File: src/rtl/wb_arb2_rr.sv
// -----------------------------------------------------------------------------
// wb_arb2_rr
//
// Round-robin arbiter that lets two Wishbone masters share one pipelined
// Wishbone register-bank slave. Each grant forwards exactly one transaction.
// The slave's ack/err/rty and read data go back to the granted master.
// A watchdog turns a slave that never answers into an err response.
//
// Handshake: a master request (cyc & stb) is the "valid" and ~stall is the
// "ready". A strobe transfers on the rising edge where both are high. The
// master holds we/sel/adr/dat stable while it is stalled. The slave side
// follows the same rule with s_stb_o as valid and ~s_stall_i as ready.
//
// Parameters
//   AW       address width of the master and slave ports
//   TIMEOUT  cycles spent in REQ+WAIT before a forced err (2..255)
//
// Ports
//   clk_i, rst_n_i        clock (rising edge), asynchronous active-low reset
//   m0_* / m1_*           master ports: cyc/stb/we/sel/adr/dat in;
//                         ack/err/rty/stall/dat out
//   s_*                   slave port: cyc/stb/we/sel/adr/dat out;
//                         ack/err/rty/stall/dat in
//   dbg_state_o           current FSM state (0 IDLE, 1 REQ, 2 WAIT, 3 RESP)
// -----------------------------------------------------------------------------
module wb_arb2_rr #(
   parameter int AW      = 4,
   parameter int TIMEOUT = 16
) (
   input  logic          clk_i,
   input  logic          rst_n_i,

   input  logic          m0_cyc_i,
   input  logic          m0_stb_i,
   input  logic          m0_we_i,
   input  logic [3:0]    m0_sel_i,
   input  logic [AW-1:0] m0_adr_i,
   input  logic [31:0]   m0_dat_i,
   output logic          m0_ack_o,
   output logic          m0_err_o,
   output logic          m0_rty_o,
   output logic          m0_stall_o,
   output logic [31:0]   m0_dat_o,

   input  logic          m1_cyc_i,
   input  logic          m1_stb_i,
   input  logic          m1_we_i,
   input  logic [3:0]    m1_sel_i,
   input  logic [AW-1:0] m1_adr_i,
   input  logic [31:0]   m1_dat_i,
   output logic          m1_ack_o,
   output logic          m1_err_o,
   output logic          m1_rty_o,
   output logic          m1_stall_o,
   output logic [31:0]   m1_dat_o,

   output logic          s_cyc_o,
   output logic          s_stb_o,
   output logic          s_we_o,
   output logic [3:0]    s_sel_o,
   output logic [AW-1:0] s_adr_o,
   output logic [31:0]   s_dat_o,
   input  logic          s_ack_i,
   input  logic          s_err_i,
   input  logic          s_rty_i,
   input  logic          s_stall_i,
   input  logic [31:0]   s_dat_i,

   output logic [1:0]    dbg_state_o
);

   typedef enum logic [1:0] {
      ST_IDLE = 2'd0,
      ST_REQ  = 2'd1,
      ST_WAIT = 2'd2,
      ST_RESP = 2'd3
   } state_t;

   // The timer counts from 0, so it expires on its TIMEOUT-th REQ/WAIT cycle.
   localparam logic [7:0] TIMER_LAST = 8'(TIMEOUT - 1);

   state_t      state_q;
   state_t      state_d;
   logic        owner_q;
   logic        last_q;
   logic [7:0]  timer_q;

   logic        req0;
   logic        req1;
   logic        own_cyc;
   logic        slv_rsp;
   logic        timer_done;
   logic        accept_now;

   logic        grant;
   logic        grant_sel;
   logic        rsp_load;
   logic        rsp_ack;
   logic        rsp_err;
   logic        rsp_rty;
   logic [31:0] rsp_dat;

   assign req0       = m0_cyc_i & m0_stb_i;
   assign req1       = m1_cyc_i & m1_stb_i;
   assign own_cyc    = owner_q ? m1_cyc_i : m0_cyc_i;
   assign slv_rsp    = s_ack_i | s_err_i | s_rty_i;
   assign timer_done = (timer_q == TIMER_LAST);
   assign accept_now = (state_q == ST_REQ) & ~s_stall_i;

   // Stall drops only in the cycle the slave takes this master's strobe.
   assign m0_stall_o = req0 & ~(accept_now & ~owner_q);
   assign m1_stall_o = req1 & ~(accept_now & owner_q);

   assign dbg_state_o = state_q;

   // Next-state and response selection.
   always_comb begin
      state_d   = state_q;
      grant     = 1'b0;
      grant_sel = 1'b0;
      rsp_load  = 1'b0;
      rsp_ack   = 1'b0;
      rsp_err   = 1'b0;
      rsp_rty   = 1'b0;
      rsp_dat   = '0;
      case (state_q)
         ST_IDLE: begin
            if (req0 | req1) begin
               grant     = 1'b1;
               // On a tie the master that did not win last time goes next.
               grant_sel = (req0 & req1) ? ~last_q : req1;
               state_d   = ST_REQ;
            end
         end
         ST_REQ, ST_WAIT: begin
            if (!own_cyc) begin
               // Owner walked away: drop the bus, return nothing.
               state_d = ST_IDLE;
            end else if (slv_rsp && (state_q == ST_WAIT || !s_stall_i)) begin
               // A response while still stalled is not tied to our strobe.
               state_d  = ST_RESP;
               rsp_load = 1'b1;
               // Only one response type goes back: ack, then err, then rty.
               rsp_ack  = s_ack_i;
               rsp_err  = ~s_ack_i & s_err_i;
               rsp_rty  = ~s_ack_i & ~s_err_i & s_rty_i;
               rsp_dat  = s_dat_i;
            end else if (timer_done) begin
               state_d  = ST_RESP;
               rsp_load = 1'b1;
               rsp_err  = 1'b1;
            end else if (state_q == ST_REQ && !s_stall_i) begin
               state_d = ST_WAIT;
            end
         end
         ST_RESP: state_d = ST_IDLE;
         default: state_d = ST_IDLE;
      endcase
   end

   always_ff @(posedge clk_i or negedge rst_n_i) begin
      if (!rst_n_i) begin
         state_q <= ST_IDLE;
         owner_q <= 1'b0;
         last_q  <= 1'b1;
         timer_q <= '0;
      end else begin
         state_q <= state_d;
         if (grant) begin
            owner_q <= grant_sel;
            last_q  <= grant_sel;
            timer_q <= '0;
         end else if (state_q == ST_REQ || state_q == ST_WAIT) begin
            timer_q <= timer_q + 8'd1;
         end
      end
   end

   // Slave-side outputs. cyc/stb are registered from the next state.
   always_ff @(posedge clk_i or negedge rst_n_i) begin
      if (!rst_n_i) begin
         s_cyc_o <= 1'b0;
         s_stb_o <= 1'b0;
         s_we_o  <= 1'b0;
         s_sel_o <= '0;
         s_adr_o <= '0;
         s_dat_o <= '0;
      end else begin
         s_cyc_o <= (state_d == ST_REQ) || (state_d == ST_WAIT);
         s_stb_o <= (state_d == ST_REQ);
         if (grant) begin
            s_we_o  <= grant_sel ? m1_we_i  : m0_we_i;
            s_sel_o <= grant_sel ? m1_sel_i : m0_sel_i;
            s_adr_o <= grant_sel ? m1_adr_i : m0_adr_i;
            s_dat_o <= grant_sel ? m1_dat_i : m0_dat_i;
         end
      end
   end

   // Master-side responses. These pulse for the single RESP cycle. Read data
   // is held until the next response to the same master.
   always_ff @(posedge clk_i or negedge rst_n_i) begin
      if (!rst_n_i) begin
         m0_ack_o <= 1'b0;
         m0_err_o <= 1'b0;
         m0_rty_o <= 1'b0;
         m0_dat_o <= '0;
         m1_ack_o <= 1'b0;
         m1_err_o <= 1'b0;
         m1_rty_o <= 1'b0;
         m1_dat_o <= '0;
      end else begin
         m0_ack_o <= rsp_load & ~owner_q & rsp_ack;
         m0_err_o <= rsp_load & ~owner_q & rsp_err;
         m0_rty_o <= rsp_load & ~owner_q & rsp_rty;
         m1_ack_o <= rsp_load & owner_q & rsp_ack;
         m1_err_o <= rsp_load & owner_q & rsp_err;
         m1_rty_o <= rsp_load & owner_q & rsp_rty;
         if (rsp_load && !owner_q) m0_dat_o <= rsp_dat;
         if (rsp_load && owner_q)  m1_dat_o <= rsp_dat;
      end
   end

endmodule
File: config.mk
export PLATFORM = asap7
export DESIGN_NAME = wb_arb2_rr
export DESIGN_NICKNAME = d
export VERILOG_FILES = /design/src/rtl/wb_arb2_rr.sv
export SDC_FILE = /design/constraint.sdc
export NUM_CORES = 1
export LEC_CHECK = 0
export BUFFER_PORTS_ARGS = -buffer_cell BUFx4_ASAP7_75t_R
export CORE_MARGIN = 1
export CORE_UTILIZATION = 52
export CORNER = TC
export CTS_CLUSTER_SIZE = 24
export DETAILED_ROUTE_END_ITERATION = 8
export HOLD_SLACK_MARGIN = 12.0
export PLACE_DENSITY = 0.84
export SKIP_LAST_GASP = 1
export SLEW_MARGIN = 25
export SYNTH_ARGS = -nofsm -noshare
export SYNTH_HDL_FRONTEND = slang
export SYNTH_SLANG_ARGS = --single-unit
File: constraint.sdc
# times in ps, capacitances in fF
create_clock -name clk_i -period 310 [get_ports clk_i]
set_input_delay 15.5 -clock clk_i [delete_from_list [all_inputs] [get_ports clk_i]]
set_output_delay 15.5 -clock clk_i [all_outputs]
set_load 1 [all_outputs]
==> impl_metrics.ini, run 1 <==
[cts]
numCtsBuffers = 17
clk_pin_slew_ps = 16
cts_tree = done
cts_sinks = 125
clockRootBuffer = BUFx4
clkLatencyLatePin_ps = 84
ctsLongestPathBuffers = 2
htreeDepth = 4

[timing]
hold_viol = 0
maxSlewViolCount = 0
finClkSkew_ps = 5.12
setup_ws_ps = -11.2
worst_pin_slew_ps = 137
min_period_ps = 321
fmax_mhz = 3110
setup_viol = 20
grt_setup_unrepaired = true
relSlewSlack_pct = 57.2
min_period_over_period_pct = 104

[synthesis]
yosys.area.top_type_share_pct = 50.7
syn_area_um2 = 93.4
syn-mean-instance-area_um2 = 0.137
synth-async-reset-ratio_pct = 100
synth_cell_type_count = 29
ys_seq_elements = 125
yosysTopAreaCell = DFFASRHQNx1
synth-main-ff-cell = DFFASRHQNx1
yosys-top-cells-area = DFFASRHQNx1 (51%), INVx1 (8.8%), OA211x2 (5.4%)
netlist_instances = 683
seq_area_frac_synth_pct = 50.7
ys_warn_count = 1

[setup_path]
reg2reg_depth = 9
critical_path_peak_fanout = 14
crit_family = buffers and inverters
worst_ep_required_time_ps = 390
worst-path-stages = 9
crit_top_cell = BUFx2
arrival_ps = 401
crit_chain = BUFx3, AND4x2, OAI21x1, BUFx4f, NAND2x1, OA211x2, BUFx2, AOI21x1, BUFx2
r2r_slack_ps = -11
timing.rr.end = s_sel_o[2]
r2r_start = dbg_state_o[0]
critical-path-max-stage-delay_ps = 60
cp-end-kind = flip-flop
crit_path_start_kind = flip-flop
critPathSlowestCell = DFFASRHQNx1
crit_buf_inv = 4
path_class = reg -> reg
crit_end = s_sel_o[2]
crit_start = dbg_state_o[0]

[routing]
m3_length_um = 1950
via_per_inst = 6.84
drt_iter0_markers = 296
wl_per_cell_um = 2.47
dr.pass1.iters = 4
ant_nets = 0
drc = 0
wl_um = 3680
wl_m2_um = 904
route.m4.wl_um = 501
via_count = 10200

[power]
p_leak_nw = 125
power_switching_uw = 995
p_int_mw = 1.79
clkPwrFrac_pct = 19.1
pwr-share-comb_pct = 47.3
seqPwrFrac_pct = 33.6
powerDensity_nw_per_um2 = 17900
switching_share_pct = 35.7
vdd_drop_max_mv = 6.56

[final_layout]
ff_latch_area_um2 = 47.4
fill_cells = 566
drive_gt1_share_pct = 50.1
area_growth_syn_to_layout_pct = 66.6
n_antenna_cell = 0
multi_input_comb_area_um2 = 33.3
final_nets = 1510
fin_cells = 1494

[placement]
dp_hpwl_um = 1690
dp_cells = 1118
globalplace.congestion = 0.575
preCtsSetupSlack_ps = 16.2
io_buffers = 240

[global_routing]
grt_max_degree = 65
grt_pass1_vias = 8619
grt_usage_pct = 14.1
overflow = 0
grt_pass1_wl_um = 4290

[floorplan]
dieArea_um2 = 237
ioPinCount = 241
coreArea_um2 = 176
rows = 49
floorplan.initialDensity_pct = 53.0
die_h_um = 15.4
die_w_um = 15.4

[flow_run]
maxCapViolCount = 0

[run_status]
violations = negative setup slack
status = complete, but fails checks

[worst_hold_path]
hold_path_class = in -> reg
[cell usage after synthesis (2+ instances only)]
library cell	instances
INVx1	189
DFFASRHQNx1	125
NAND2x1	51
OA211x2	43
AOI21x1	41
OAI21x1	38
AO21x1	37
AND4x1	34
OR4x1	34
BUFx2	31
AND3x1	12
BUFx3	10
AND2x2	9
NOR2x1	5
BUFx12f	4
OR3x1	3
XOR2x2	3
OR2x2	2
XNOR2x2	2
[kinds of logic after synthesis]
logic type | after synthesis | share of synthesized area (%)
buffers and inverters | 237 | 13.8
AND/OR/NAND/NOR | 153 | 15.6
other | 1 | 0.0468
flip-flops | 125 | 50.7
XOR/XNOR | 5 | 0.858
AO/OA/AOI/OAI | 162 | 19.1
[state kept, by name, indices dropped and copies added, names as in the netlist, 2 cells and up]
register / flops
s_adr_o: 4
s_sel_o: 4
s_dat_o: 32
timer_q: 8
dbg_state_o: 2
m0_dat_o: 32
m1_dat_o: 32
[metal layers]
| metal | global-route usage [%] | share of wire, % |
|---|---|---|
| M2 | 26.7 | 25 |
| M6 | 0 | 0.027 |
| M7 | 0 | 0 |
| M4 | 5.38 | 14 |
| M5 | 6.74 | 8.9 |
| M3 | 30.0 | 53 |
[metrics by stage]
step                      util [%]  setup TNS [ps]  cell area, µm²  hold WS, ps  total power [mW]
final                         88.2            -110             156         12.6              2.79
after global routing          88.2            -150             156         12.8              2.84
after global placement        70.4               0             124         45.1              2.03
after detailed placement      70.4               0             124         44.6              2.04
after floorplan                  -               0            98.9        -11.2              1.56
after CTS                     83.1               0             147        -21.0              2.65
[tightest hold or removal path, stage by stage]
cell and delay, ps:
BUFx2 15, BUFx4 24, BUFx2 18, INVx1 7, OA211x2 25, AOI21x1 8
[worst min-delay path by stage]
stage | start | to | slack (ps) | cells past startpoint
floorplan | rst_n_i | last_q | -11 | 0
global placement | s_rty_i | m0_rty_o | 45 | 2
detailed placement | s_rty_i | m0_rty_o | 45 | 2
CTS | m1_dat_i[5] | s_dat_o[5] | -21 | 4
global route | m1_dat_i[7] | s_dat_o[7] | 13 | 6
finish | m1_dat_i[7] | s_dat_o[7] | 13 | 6
[power by group through the flow]
stage	Clock, mW	Combinational, mW	Sequential (mW)
floorplan	0	0.664	0.900
global placement	0	1.10	0.925
detailed placement	0	1.11	0.928
CTS	0.515	1.22	0.913
global route	0.542	1.36	0.942
finish	0.532	1.32	0.936
[final cells by class]
type / instances / area share (%)
Clock inverter: 3 / 0.159
Timing Repair Buffer: 606 / 34.1
Tie cell: 125 / 3.51
Inverter: 190 / 5.40
Sequential cell: 125 / 30.4
Clock buffer: 26 / 3.18
Multi-Input combinational cell: 321 / 21.4
Tap cell: 98 / 1.84
[cells in the final DEF, fill, tap and decap left out, types with 2 or more instances in the layout]
master         n
BUFx8          4
BUFx3         14
XNOR2x2        2
AOI21x1       41
BUFx10        22
NOR2x1         5
OR3x1          3
OA211x2       43
BUFx2        334
NAND2x1       51
AND4x1        33
AND3x1        12
TIEHIx1      125
OR2x2          2
OR4x1         34
INVx4          2
INVx1        189
AND2x2         9
BUFx4        242
BUFx4f         3
AND4x2         2
BUFx6f        11
DFFASRHQNx1  125
AO21x1        37
XOR2x2         3
OAI21x1       39
[timing repair]
action	in CTS	in global routing
endpoints found under the setup margin	2	15
endpoints found under the hold margin	170	40
resized for setup	0	6
hold buffers	231	106
pin swaps	0	4
cloned	0	6
setup buffers	3	5
Power figures use the tool's default switching activity.
==> inputs of run 2 (changes only) <==
--- a/config.mk
+++ b/config.mk
@@ -13,6 +13,7 @@
 export DETAILED_ROUTE_END_ITERATION = 8
 export HOLD_SLACK_MARGIN = 12.0
 export PLACE_DENSITY = 0.84
+export SKIP_CTS_REPAIR_TIMING = 1
 export SKIP_LAST_GASP = 1
 export SLEW_MARGIN = 25
 export SYNTH_ARGS = -nofsm -noshare
==> impl_metrics.ini, run 2 (synthesized netlist as in run 1, its figures left out) <==
[placement]
io_buffers = 240
globalplace.congestion = 0.575
dp_hpwl_um = 1690
dp_cells = 1118
placed_cell_area_um2 = 124

[cts]
ctsLongestPathBuffers = 2
htreeDepth = 4
clockRootBuffer = BUFx4
numCtsBuffers = 17
clkLatencyLatePin_ps = 82
clk_pin_slew_ps = 14
cts_tree = done
cts_sinks = 125

[final_layout]
area_growth_syn_to_layout_pct = 57.1
design_area_um2 = 147
most-common-layout-cells = BUFx4 (239), BUFx2 (231), INVx1 (189)
fin_cells = 1381
drive_gt1_share_pct = 45.8
largestRegisters = m0_dat_o: 32 flops, m1_dat_o: 32 flops, s_dat_o: 32 flops
final_nets = 1397
utilization_pct = 83.2
n_antenna_cell = 0
fill_cells = 697
final_common_cell = BUFx4

[timing]
min_period_ps = 315
hold_viol = 37
finClkSkew_ps = 4.58
relSlewSlack_pct = 56.9
fmax_mhz = 3180
maxSlewViolCount = 0
grt_setup_unrepaired = true
min_period_over_period_pct = 102
worst_pin_slew_ps = 138
setup_viol = 2
setup_ws_ps = -4.85
holdWs_ps = -19.8

[floorplan]
dieArea_um2 = 237
ioPinCount = 241
die_w_um = 15.4
rows = 49
die_h_um = 15.4
coreArea_um2 = 176
floorplan.initialDensity_pct = 53.0

[routing]
wl_per_cell_um = 1.97
via_count = 8797
ant_nets = 0
dr.pass1.iters = 4
drc = 0
drt_iter0_markers = 227
wl_um = 2720
via_per_inst = 6.37

[setup_path]
crit_path_start_kind = flip-flop
critical-path-max-stage-delay_ps = 88
crit_family = flip-flops
crit_chain = BUFx3, OR3x1, OA211x2, BUFx6f
r2r_start = dbg_state_o[0]
arrival_ps = 299
worst_ep_required_time_ps = 295
crit_buf_inv = 2
critPathSlowestCell = DFFASRHQNx1
critical_path_peak_fanout = 4
path_class = reg -> out
cp-end-kind = primary output
r2r_slack_ps = 4
crit_start = dbg_state_o[0]

[global_routing]
grt_pass1_wl_um = 3460
grt_pass1_vias = 6872
grt_usage_pct = 11.3
grt_max_degree = 65
overflow = 0

[worst_hold_path]
hold_start = m1_dat_i[1]
hold_path_class = in -> reg

[run_status]
violations = negative hold slack, negative setup slack
status = complete, but fails checks

[power]
vdd_drop_max_mv = 6.07
p_leak_nw = 115
powerDensity_nw_per_um2 = 17900

[flow_run]
maxCapViolCount = 0
==> run 2: changes by cell type in the layout (fill, tap and decap cells not counted), moves of 2 or more <==
cell,before,now
BUFx6f,11,15
BUFx3,14,10
BUFx2,334,231
BUFx10,22,20
BUFx4f,3,0
BUFx4,242,239
==> run 2: path summary, 6_finish.rpt <==
| path | to | cells after the start |
|---|---|---|
| worst max-delay path | m1_stall_o | 4 |
| worst min-delay path | s_dat_o[1] | 4 |
| worst max register to register | timer_q[6] | 6 |
| worst min register to register | m1_dat_o[4] | 1 |
| max in group asynchronous | last_q | 6 |
| min in group asynchronous | m0_dat_o[17] | 6 |
==> run 2: worst reg2reg max path, stage by stage, from the launching register on <==
cell	delay, ps
DFFASRHQNx1	87
BUFx3	35
BUFx3	18
XNOR2x2	40
OR4x1	50
XOR2x2	38
AND2x2	19
==> run 2: area by class of cell <==
type,count,area [µm²],share of cell area (%)
multi-input cells,320,33.2,22.6
clock inverters,3,0.248,0.169
inverters,190,8.41,5.73
well taps,98,2.86,1.95
repair buffers,494,44.3,30.2
flip-flops and latches,125,47.4,32.3
clock buffers,26,4.96,3.38
tie cells,125,5.47,3.72
==> run 2: layer usage <==
layer	GRT usage (%)	up-vias	wire, µm
M6	0	2	0
M7	0	-	0
M3	21.0	800	1380
M2	23.6	4558	782
M5	6.78	2	216
M4	5.07	199	335
M1	-	3236	-
==> run 2: where the power goes <==
group	internal [mW]	switching (mW)	total [mW]
Sequential	0.766	0.159	0.925
Combinational	0.646	0.546	1.19
Clock	0.328	0.186	0.515
==> run 2: metrics by stage <==
step | setup WS [ps] | total power, mW | TNS [ps]
global route | -13.9 | 2.71 | -28.7
detailed placement | 16.2 | 2.04 | 0
CTS | -17.8 | 2.55 | -35.5
finish | -4.85 | 2.63 | -7.46
global placement | 20.4 | 2.03 | 0
floorplan | 40.1 | 1.56 | 0
